### src/rtl/key_conditioner.sv
// key_conditioner
// Conditions two raw active-low pushbuttons into clean one-cycle strobes for
// the character-write stage.
//   - Each key passes through a two-flop synchronizer and an independent
//     debounce counter.
//   - key1 produces one strobe per debounced press.
//   - key0 produces one strobe per press, then auto-repeats while it is held:
//     the first repeat comes REPEAT_DELAY cycles after the press strobe, and
//     later repeats come every REPEAT_PERIOD cycles.
//
// Ports:
//   clock      in   system clock; all logic runs on the rising edge
//   reset      in   synchronous, active-high reset
//   key0_n     in   raw pushbutton, active-low (cycle-character key)
//   key1_n     in   raw pushbutton, active-low (select-character key)
//   key0       out  one-cycle press/repeat strobe
//   key1       out  one-cycle press strobe
//   key0_held  out  debounced pressed level of key0 (1 = pressed)
module key_conditioner #(
  parameter int unsigned DEBOUNCE_CYCLES = 1000000,
  parameter int unsigned REPEAT_DELAY    = 25000000,
  parameter int unsigned REPEAT_PERIOD   = 5000000
) (
  input  logic clock,
  input  logic reset,
  input  logic key0_n,
  input  logic key1_n,
  output logic key0,
  output logic key1,
  output logic key0_held
);

  // The debounce counter starts counting on the first edge that sees the
  // synchronized level differ from the debounced level (edge 2). The level
  // toggles when the count has reached DEBOUNCE_CYCLES, which lands on edge
  // DEBOUNCE_CYCLES+2. The repeat counters compare against parameter-1, so
  // the spacing between strobes is exact.
  localparam logic [31:0] DEB_LIMIT   = 32'(DEBOUNCE_CYCLES);
  localparam logic [31:0] DELAY_LAST  = 32'(REPEAT_DELAY - 1);
  localparam logic [31:0] PERIOD_LAST = 32'(REPEAT_PERIOD - 1);

  typedef enum logic [1:0] {
    IDLE   = 2'd0,
    DELAY  = 2'd1,
    REPEAT = 2'd2
  } state_t;

  // Bit 0 = key0, bit 1 = key1. Raw and debounced levels are active-low.
  logic [1:0]  sync1_q, sync2_q;
  logic [1:0]  deb_q, deb_d;
  logic [31:0] cnt_q [2];
  logic [31:0] cnt_d [2];

  state_t      state_q, state_d;
  logic [31:0] rcnt_q, rcnt_d;
  logic        pulse0_s;
  logic        pressed0_s, pressed1_s;

  logic        key0_q, key0_d;
  logic        key1_q, key1_d;
  logic        held0_q, held0_d;
  logic        held1_q;

  // Debounce next-state: clear when stable, count while different, toggle at limit.
  always_comb begin
    for (int i = 0; i < 2; i++) begin
      deb_d[i] = deb_q[i];
      cnt_d[i] = 32'd0;
      if (sync2_q[i] != deb_q[i]) begin
        if (cnt_q[i] == DEB_LIMIT) begin
          deb_d[i] = ~deb_q[i];
          cnt_d[i] = 32'd0;
        end else begin
          cnt_d[i] = cnt_q[i] + 32'd1;
        end
      end else begin
        cnt_d[i] = 32'd0;
      end
    end
  end

  assign pressed0_s = ~deb_q[0];
  assign pressed1_s = ~deb_q[1];

  // key0 auto-repeat FSM. A release is tested before any count expiry, so a
  // release that coincides with an expiry issues no strobe.
  always_comb begin
    state_d  = state_q;
    rcnt_d   = rcnt_q;
    pulse0_s = 1'b0;
    case (state_q)
      IDLE: begin
        if (pressed0_s) begin
          state_d  = DELAY;
          rcnt_d   = 32'd0;
          pulse0_s = 1'b1;
        end else begin
          rcnt_d = 32'd0;
        end
      end
      DELAY: begin
        if (!pressed0_s) begin
          state_d = IDLE;
          rcnt_d  = 32'd0;
        end else if (rcnt_q == DELAY_LAST) begin
          state_d  = REPEAT;
          rcnt_d   = 32'd0;
          pulse0_s = 1'b1;
        end else begin
          rcnt_d = rcnt_q + 32'd1;
        end
      end
      REPEAT: begin
        if (!pressed0_s) begin
          state_d = IDLE;
          rcnt_d  = 32'd0;
        end else if (rcnt_q == PERIOD_LAST) begin
          rcnt_d   = 32'd0;
          pulse0_s = 1'b1;
        end else begin
          rcnt_d = rcnt_q + 32'd1;
        end
      end
      default: begin
        state_d = IDLE;
        rcnt_d  = 32'd0;
      end
    endcase
  end

  // Output next-state. key1 wins a same-cycle collision. The FSM above is
  // unaffected, so the key0 schedule stays unchanged.
  always_comb begin
    key1_d  = pressed1_s & ~held1_q;
    key0_d  = pulse0_s & ~key1_d;
    held0_d = pressed0_s;
  end

  // All state: synchronizers, debounce, FSM and registered outputs.
  always_ff @(posedge clock) begin
    if (reset) begin
      sync1_q <= 2'b11;
      sync2_q <= 2'b11;
      deb_q   <= 2'b11;
      cnt_q   <= '{32'd0, 32'd0};
      state_q <= IDLE;
      rcnt_q  <= 32'd0;
      key0_q  <= 1'b0;
      key1_q  <= 1'b0;
      held0_q <= 1'b0;
      held1_q <= 1'b0;
    end else begin
      sync1_q <= {key1_n, key0_n};
      sync2_q <= sync1_q;
      deb_q   <= deb_d;
      cnt_q   <= cnt_d;
      state_q <= state_d;
      rcnt_q  <= rcnt_d;
      key0_q  <= key0_d;
      key1_q  <= key1_d;
      held0_q <= held0_d;
      held1_q <= pressed1_s;
    end
  end

  assign key0      = key0_q;
  assign key1      = key1_q;
  assign key0_held = held0_q;

endmodule

### config.mk
export PLATFORM = asap7
export DESIGN_NAME = key_conditioner
export DESIGN_NICKNAME = d
export VERILOG_FILES = /design/src/rtl/key_conditioner.sv
export SDC_FILE = /design/constraint.sdc
export NUM_CORES = 1
export LEC_CHECK = 0
export ABC_AREA = 1
export BUFFER_PORTS_ARGS = -buffer_cell BUFx2_ASAP7_75t_R
export CORE_MARGIN = 0.5
export CORE_UTILIZATION = 55
export CORNER = WC
export CTS_CLUSTER_SIZE = 16
export DETAILED_ROUTE_END_ITERATION = 8
export GPL_ROUTABILITY_DRIVEN = 0
export HOLD_SLACK_MARGIN = 8.0
export PLACE_DENSITY = 0.73
export SKIP_CTS_REPAIR_TIMING = 1
export SLEW_MARGIN = 20
export SYNTH_ARGS = -nofsm -noshare
export SYNTH_HDL_FRONTEND = slang
export SYNTH_SLANG_ARGS = --single-unit
### constraint.sdc
# times in ps, capacitances in fF
create_clock -name clock -period 385 [get_ports clock]
set_input_delay 38.5 -clock clock [delete_from_list [all_inputs] [get_ports clock]]
set_output_delay 38.5 -clock clock [all_outputs]
set_load 5 [all_outputs]
==> results.toml, run 1 <==
[outcome]
status = "finished with violations"
violations = "negative setup slack"

[global_routing]
use_m2 = 0.215
grt_start_max_net_pins = 17
grt_usage = 0.0953
overflow = 0
grtUsagem4 = 0.0157
grt_pass1_wl_mm = 2.42
m3_usage = 0.202
grt_pass1_vias = 5666
grt_busiest_layer = "M2"

[power]
power_density_nw_per_um2 = 3900
leakage_nw = 1400
post-layout-total-power_mw = 0.416
ir_worst_vdd_v = 0.00158

[min_path]
hp-class = "primary input to register"
whs_endpoint = "sync1_q[1]"
holdPathStages = 4
holdCritStartpoint = "key1_n"

[clock_tree]
numCtsBuffers = 9
htreeDepth = 3
root_buffer = "BUFx4"
cts_tree = "done"
clock_latency_ps = 99
clk_path_buf_depth = 2
clk_pin_slew_worst_paths_ps = 46
clock_sinks = 108

[synthesis]
synthesis.nets = 717
synth_ff_type = "DFFHQNx1"
ys_types = 30
synth.yosys.warnings = 1
yosysMostFrequentCell = "DFFHQNx1"
synthTopCellsByArea = "DFFHQNx1 35%, NAND2x1 9.0%, AND3x1 6.8%"
synth_comb_area_leader = "simple AND/OR/NAND/NOR gates"
synth_compound_area_frac = 0.0899
syn_area_per_cell_um2 = 0.127
ys_ff_latch = 108
synth_fa_ha_area_frac = 0
syn_area_um2 = 90.4
synth_largest_area_cell = "DFFHQNx1"
synth_simple_gate_area_frac = 0.445
synth_seq_area_share = 0.349
synth_xor_area_frac = 0.0479
async_reset_ff_frac = 0
synth.top_cell.area_share = 0.349
syn_inst = 713
synth_common_cells = "108 x DFFHQNx1, 93 x INVx1, 93 x NAND2x1"

[worst_setup_path]
rr_startpoint = "rcnt_q[13]"
cp_max_fo = 15
worstSetupPathType = "register to register"
reg2reg_slack_ps = -11
worstReg2RegEnd = "rcnt_q[0]"
worst-r2r-cell-count = 9
cp_data_arrival_time_ps = 473
end_kind = "register"
required_ps = 462
startpoint_type = "register"

[timing]
tightest_slew_ps = 88.7
final.setup.tns_ps = -167
setup_violations = 32
post-route-min-period_ps = 396
finalHoldViolations = 0
fin_crit_sh = 1.03
finalWorstSetupSlack_ps = -11.3
max_clock_freq_mhz = 2520
max_slew_margin = 0.723
fin_skew_ps = 7.46
rsz0062_at_grt = "yes"
final-max-slew-violation-count = 0

[floorplan]
initial_core_util = 0.559
die-area_um2 = 191
row_count = 47
die_w_um = 13.8
boundaryPins = 7
core_um2 = 162
dieHeight_um = 13.8

[routing]
dr.pass1.iters = 3
vias = 5982
wl_per_cell_um = 1.55
drtIter0Drc = 75
drt-vias-per-instance = 6.27
drtAntennaViolNets = 0
drt_wl_total_mm = 1.48
drc = 0

[layout]
nFillCells = 820
antenna_cells = 0
drive_gt1_frac = 0.364
seq_area_um2 = 31.5
fin_nets = 859
multi_input_area_um2 = 54.6
area_delta_synth_final_pct = 18.2
post-route-util = 0.660

[place]
place_hpwl_mm = 1.13
port-buffer-count = 6
dp_slack_ps = -8.13

[run]
maxCapViolations = 0
-- flip-flops by register name (all words and copies together), names as in the netlist --
register   flops
held1_q        1
key0           1
deb_q          2
sync1_q        2
rcnt_q        32
key0_held      1
sync2_q        2
state_q        2
key1           1
cnt_q         64
-- placed cells by master, fill, tap and decap left out, drive strengths merged, types with 9 or more instances in the layout --
cell / n
BUF: 158
DFFHQN: 108
NOR2: 106
INV: 103
NAND2: 101
AND3: 72
AND2: 32
AOI21: 30
OAI21: 27
NAND3: 25
AND4: 23
XOR2: 19
OR2: 10
NOR3: 9
-- power breakdown --
part	total (mW)	leakage, nW	internal (mW)	switching (mW)
clock network	0.147	31.1	0.0629	0.0845
registers	0.260	275	0.260	0.000393
logic	0.00860	1090	0.00320	0.00431
total	0.416	1400	0.326	0.0892
-- per-layer routing --
layer,share of wire,vias to the layer above,wire (µm)
M2,0.39,3225,581
M1,-,2555,-
M6,0,0,0
M5,0.016,0,24
M7,0,-,0
M4,0.051,18,75
M3,0.54,184,799
-- worst max-delay path, stage by stage (launching register included) --
cell      delay (ps)
DFFHQNx1         102
INVx2             29
NAND2x2           25
NOR2x1            21
NAND2x1           28
NOR3x1            28
AOI21x1           29
OAI21x1           29
BUFx10            57
NOR2x2            20
-- logic make-up (layout without fill, tap and decap cells) --
logic type                Yosys count  after routing
AOI/OAI and AO/OA                  71             71
xor gates and xnor gates           27             27
buffers and inverters             114            261
DFF                               108            108
and+or+nand+nor                   393            393
-- through the flow --
step | hold slack (ps) | area (µm²) | cells
after floorplan | 54.9 | 90.9 | 713
after global placement | 67.8 | 99.5 | 892
after detailed placement | 68.8 | 99.5 | 892
after CTS | -32.0 | 101 | 908
after global routing | 19.3 | 107 | 954
final | 22.6 | 107 | 954
-- worst max path at each step --
stage,start,end,slack [ps],cells after the start
2_1_floorplan,rcnt_q[0],rcnt_q[25],-18,7
3_3_place_gp,rcnt_q[19],rcnt_q[19],-0.9,8
3_5_place_dp,rcnt_q[19],rcnt_q[19],-8,8
4_1_cts,rcnt_q[19],rcnt_q[2],-14,8
5_1_grt,rcnt_q[13],rcnt_q[1],-27,9
6_report,rcnt_q[13],rcnt_q[0],-11,9
-- area by class of cell --
type / instances / area share
timing repair buffer: 144 / 0.108
clock inverter: 2 / 0.00137
clock buffer: 14 / 0.0157
tap: 94 / 0.0257
inverter: 101 / 0.0434
sequential: 108 / 0.295
multi-input combinational: 491 / 0.511
Note: power is estimated with default switching activity, not from simulation.
==> run 2: changes to the inputs <==
--- a/config.mk
+++ b/config.mk
@@ -6,12 +6,12 @@
 export NUM_CORES = 1
 export LEC_CHECK = 0
 export ABC_AREA = 1
-export BUFFER_PORTS_ARGS = -buffer_cell BUFx2_ASAP7_75t_R
 export CORE_MARGIN = 0.5
 export CORE_UTILIZATION = 55
 export CORNER = WC
 export CTS_CLUSTER_SIZE = 16
 export DETAILED_ROUTE_END_ITERATION = 8
+export DONT_BUFFER_PORTS = 1
 export GPL_ROUTABILITY_DRIVEN = 0
 export HOLD_SLACK_MARGIN = 8.0
 export PLACE_DENSITY = 0.73
==> run 2 against run 1 <==
Against the previous run: the flow still finishes with violations (negative setup slack); sequential power barely moved; fmax fell by 1.3%; clock skew rose by 0.26 ps; wire length rose by 1.2%; via count fell by 0.12%; sequential cell count did not move; clock power rose by 12%; largest cell class unchanged; clock-buffer cell count rose by 1; worst setup slack got worse by 5.1 ps; total power rose by 4.1%; global-route usage fell by 0.086 points; highest routed layer unchanged.
==> results.toml, run 2 (same netlist as run 1, synthesis figures left out) <==
[run]
maxCapViolations = 0

[worst_setup_path]
cp_max_fo = 7
worstSetupPathType = "register to register"
cp_data_arrival_time_ps = 478
startpoint_type = "register"
path_depth = 5
worst-r2r-cell-count = 5
end_kind = "register"
crit_chain = "NOR3x1, NAND3x1, NOR2x2, NAND3x1, AND3x1"
cp_num_buf_inv = 0
slowest_delay_ps = 98
worst_path_max_delay_cell = "DFFHQNx1"
cpMostUsedCell = "NAND3x1"
critical-path-top-delay-family = "simple AND/OR/NAND/NOR gates"
required_ps = 462

[floorplan]
die-area_um2 = 191
row_count = 47
initial_core_util = 0.559
die_w_um = 13.8
boundaryPins = 7
dieHeight_um = 13.8
core_um2 = 162

[layout]
area_delta_synth_final_pct = 18.6
fin_nets = 860
layout.cells.non_filler = 955
final_cell_mix = "121 x BUFx2, 108 x DFFHQNx1, 88 x INVx1"
reg_top3 = "cnt_q x64, rcnt_q x32"
largest_register_ffs = 64
post-route-util = 0.663
drive_gt1_frac = 0.368
largest_register = "cnt_q"
antenna_cells = 0
layout_commonest_cell = "BUFx2"

[global_routing]
grt_pass1_vias = 5689
overflow = 0
grt_usage = 0.0944
grt_pass1_wl_mm = 2.41
grt_start_max_net_pins = 18

[clock_tree]
clk_pin_slew_worst_paths_ps = 46
root_buffer = "BUFx4"
htreeDepth = 3
clock_sinks = 108
clk_path_buf_depth = 2
numCtsBuffers = 9
clock_latency_ps = 98
cts_tree = "done"

[routing]
wl_m4_um = 82
drtIter0Drc = 63
drt_wl_total_mm = 1.50
vias = 5975
dr.pass1.iters = 3
drtAntennaViolNets = 0
routed-wl-m3_um = 792
drt-vias-per-instance = 6.26
drt-m2-wl_um = 598
wl_per_cell_um = 1.57
drc = 0

[timing]
fin_skew_ps = 7.73
max_slew_margin = 0.680
final-max-slew-violation-count = 0
fin_crit_sh = 1.04
finalHoldViolations = 0
rsz0062_at_grt = "yes"
final.setup.tns_ps = -379
post-route-min-period_ps = 401
finalWorstSetupSlack_ps = -16.4
hold_ws_ps = 19.7
tightest_slew_ps = 102
setup_violations = 44
max_clock_freq_mhz = 2490

[outcome]
violations = "negative setup slack"
status = "finished with violations"

[min_path]
hp-class = "primary input to register"
holdPathStages = 5

[power]
post-layout-total-power_mw = 0.433
power_density_nw_per_um2 = 4040
leakage_nw = 1400
ir_worst_vdd_v = 0.00213

[place]
dp.cells = 890
port-buffer-count = 0
place_hpwl_mm = 1.13
[run 2: changes by cell type in the layout (fill, tap and decap cells not counted), moves of 2 or more]
| cell | before | now |
|---|---|---|
| BUFx3 | 16 | 13 |
| AND3x4 | 4 | 2 |
| BUFx6f | 7 | 9 |
| AND3x1 | 66 | 68 |
| INVx1 | 90 | 88 |
| INVx2 | 8 | 11 |
| BUFx2 | 119 | 121 |
| INVx3 | 4 | 2 |
[run 2: path summary, 6_finish.rpt]
kind               from         end  slack (ps)
min               reset   cnt_q[25]          20
max            cnt_q[0]   cnt_q[18]         -16
max reg2reg    cnt_q[0]   cnt_q[18]         -16
min reg2reg  sync1_q[0]  sync2_q[0]          69
[run 2: final cells by class]
cell class / count / area [µm²]
clock inverters: 1 / 0.0729
clock buffers: 15 / 2.07
repair buffers: 145 / 11.7
fillers: 860 / 54.6
multi-input cells: 491 / 54.4
flip-flops and latches: 108 / 31.5
inverters: 101 / 4.65
well taps: 94 / 2.74
[run 2: report_power, final]
part           switching [mW]  total, mW  internal, mW  leakage [nW]
logic                 0.00435    0.00871       0.00327          1090
registers            0.000390      0.260         0.260           275
clock network          0.0837      0.164        0.0806          39.0
total                  0.0884      0.433         0.343          1400
[run 2: stage by stage]
step / setup slack, ps / area [µm²]
2_1_floorplan: -18.5 / 90.9
3_3_place_gp: -6.95 / 99.5
3_5_place_dp: -11.7 / 99.5
4_1_cts: -20.5 / 102
5_1_grt: -37.2 / 107
6_report: -16.4 / 107
[run 2: per-layer routing]
metal	part of all wire	global-route usage
M7	0	0
M6	0	0
M5	0.017	0.0254
M4	0.055	0.0176
M3	0.53	0.200
M2	0.40	0.213
[run 2: tightest hold or removal path: cells and delay by family]
family,cells,cell delay [ps]
buffers and inverters,2,47
AOI/OAI and AO/OA,2,45
and+or+nand+nor,1,10
==> run 3: changes to the inputs <==
--- a/config.mk
+++ b/config.mk
@@ -5,7 +5,6 @@
 export SDC_FILE = /design/constraint.sdc
 export NUM_CORES = 1
 export LEC_CHECK = 0
-export ABC_AREA = 1
 export CORE_MARGIN = 0.5
 export CORE_UTILIZATION = 55
 export CORNER = WC
==> constraint.sdc (replaced) <==
# times in ps, capacitances in fF
create_clock -name clock -period 325 [get_ports clock]
set_input_delay 32.5 -clock clock [delete_from_list [all_inputs] [get_ports clock]]
set_output_delay 32.5 -clock clock [all_outputs]
set_load 5 [all_outputs]
==> run 3 against run 2 <==
Against the previous run: the flow still finishes with violations (negative setup slack); worst setup slack got worse by 140 ps; register-to-register slack got worse by 140 ps; synthesized cell count fell by 30%; via count fell by 13%; largest power group unchanged; highest routed layer unchanged.
==> results.toml, run 3 <==
[synthesis]
synth.top_cell.area_share = 0.457
syn_inst = 498
synthesis.nets = 502
synthTopCellsByArea = "DFFHQNx1 46%, AND3x1 8.6%, NAND2x1 6.7%"
syn_area_um2 = 68.9
async_reset_ff_frac = 0
ys_ff_latch = 108
syn_area_per_cell_um2 = 0.138
synth_largest_area_cell = "DFFHQNx1"
synth.yosys.warnings = 1
yosysMostFrequentCell = "DFFHQNx1"
synth_common_cells = "108 x DFFHQNx1, 68 x AND3x1, 53 x NAND2x1"
synth_ff_type = "DFFHQNx1"
synth_seq_area_share = 0.457
ys_types = 26

[timing]
rsz0062_at_grt = "yes"
max_slew_margin = 0.749
tightest_slew_ps = 80.5
post-route-min-period_ps = 477
finalHoldViolations = 0
fin_skew_ps = 7.64
final.setup.tns_ps = -12673
fin_crit_sh = 1.47
setup_violations = 101
final-max-slew-violation-count = 0
max_clock_freq_mhz = 2100
finalWorstSetupSlack_ps = -152

[power]
combPwrFrac = 0.021
clkPwrFrac = 0.327
post-layout-total-power_mw = 0.473
seq_power_share = 0.652
power_density_nw_per_um2 = 5290
ir_worst_vdd_v = 0.00418
switching_power_mw = 0.0981
leakage_nw = 1350
switching_share = 0.207
p_int_mw = 0.374

[run]
maxCapViolations = 0

[layout]
largest_register_ffs = 64
layout_commonest_cell = "BUFx2"
reg_top3 = "cnt_q x64, rcnt_q x32"
fin_nets = 700
final_cell_mix = "157 x BUFx2, 108 x DFFHQNx1, 67 x AND3x1"
largest_register = "cnt_q"
area_delta_synth_final_pct = 29.9
drive_gt1_frac = 0.455
antenna_cells = 0
final_area_um2 = 89.5

[outcome]
violations = "negative setup slack"
status = "finished with violations"

[worst_setup_path]
reg2reg_slack_ps = -152
worst_path_max_delay_cell = "DFFHQNx1"
crit_chain = "OR4x1, OR5x1, OR3x1, OR4x1, XOR2x2, AND2x4"
worst-r2r-cell-count = 6
worstSetupPathType = "register to register"
end_kind = "register"
startpoint_type = "register"
worstReg2RegEnd = "cnt_q[63]"
cp_max_fo = 4
required_ps = 403
rr_startpoint = "cnt_q[48]"
slowest_delay_ps = 91
cpMostUsedCell = "OR4x1"
cp_data_arrival_time_ps = 555

[routing]
drt-vias-per-instance = 6.62
drtIter0Drc = 90
drc = 0
wl_m4_um = 63
drt_wl_total_mm = 1.28
vias = 5170
drt-m2-wl_um = 513
routed-wl-m3_um = 680
dr.pass1.iters = 4
wl_per_cell_um = 1.64
drtAntennaViolNets = 0

[floorplan]
row_count = 41
core_um2 = 123
dieHeight_um = 12.2
initial_core_util = 0.560
boundaryPins = 7
die-area_um2 = 149
die_w_um = 12.2

[global_routing]
grt_start_max_net_pins = 19
grt_pass1_vias = 4730
grt_pass1_wl_mm = 1.96
grt_usage = 0.100
overflow = 0

[clock_tree]
clock_sinks = 108
clk_path_buf_depth = 2
cts_tree = "done"
htreeDepth = 3
clock_latency_ps = 98
clk_pin_slew_worst_paths_ps = 45
numCtsBuffers = 9
root_buffer = "BUFx4"

[place]
dp_slack_ps = -148
place_hpwl_um = 905
place_area_um2 = 82.6
port-buffer-count = 0

[min_path]
hp-class = "primary input to register"
whs_endpoint = "deb_q[0]"
holdPathStages = 3
holdCritStartpoint = "reset"
==> run 3: logic make-up (layout without fill, tap and decap cells) <==
logic type,after synthesis,in the layout,share of synthesized area
AO/OA/AOI/OAI,35,35,0.0582
buffers and inverters,41,241,0.0368
AND/OR/NAND/NOR,288,289,0.387
flip-flops,108,108,0.457
XOR/XNOR,26,26,0.0605
==> run 3: power by group through the flow <==
stage / Sequential [mW] / Combinational, mW / Clock (mW)
finish: 0.308 / 0.0101 / 0.155
global route: 0.308 / 0.0105 / 0.164
CTS: 0.308 / 0.00602 / 0.155
detailed placement: 0.322 / 0.00599 / 0
global placement: 0.322 / 0.00593 / 0
floorplan: 0.322 / 0.00475 / 0
==> run 3: final cells by class <==
type                            instances  area, µm²
Clock buffer                           13       1.43
Clock inverter                          1     0.0729
Fill cell                             619       33.7
Inverter                               22      0.977
Multi-Input combinational cell        350       36.3
Sequential cell                       108       31.5
Tap cell                               82       2.39
Timing Repair Buffer                  205       16.8
==> run 3: critical path, delay by kind of cell (launching register included) <==
kind | cells | cell delay (ps)
flops | 1 | 91
xor+xnor | 1 | 57
simple gates | 5 | 309
==> run 3: how the worst max path moves through the flow <==
stage	startpoint	slack (ps)	endpoint	depth (start not counted)
after global placement	cnt_q[36]	-144	cnt_q[62]	7
after floorplan	cnt_q[32]	-213	cnt_q[63]	8
after global routing	rcnt_q[0]	-165	rcnt_q[28]	6
after detailed placement	rcnt_q[4]	-148	rcnt_q[15]	7
after CTS	rcnt_q[3]	-153	rcnt_q[15]	7
final	cnt_q[48]	-152	cnt_q[63]	6
==> run 3: layer usage <==
metal,GRT usage,share of wire
M2,0.221,0.40
M3,0.213,0.53
M4,0.0206,0.049
M5,0.0345,0.017
M6,0,0
M7,0,0
==> run 3: per-stage QoR <==
step                std cells  hold WS, ps   util
global placement          729         42.8  0.671
CTS                       743        -69.1  0.683
global route              781         8.43  0.727
finish                    781         11.0  0.727
floorplan                 498         48.9      -
detailed placement        729         43.8  0.671
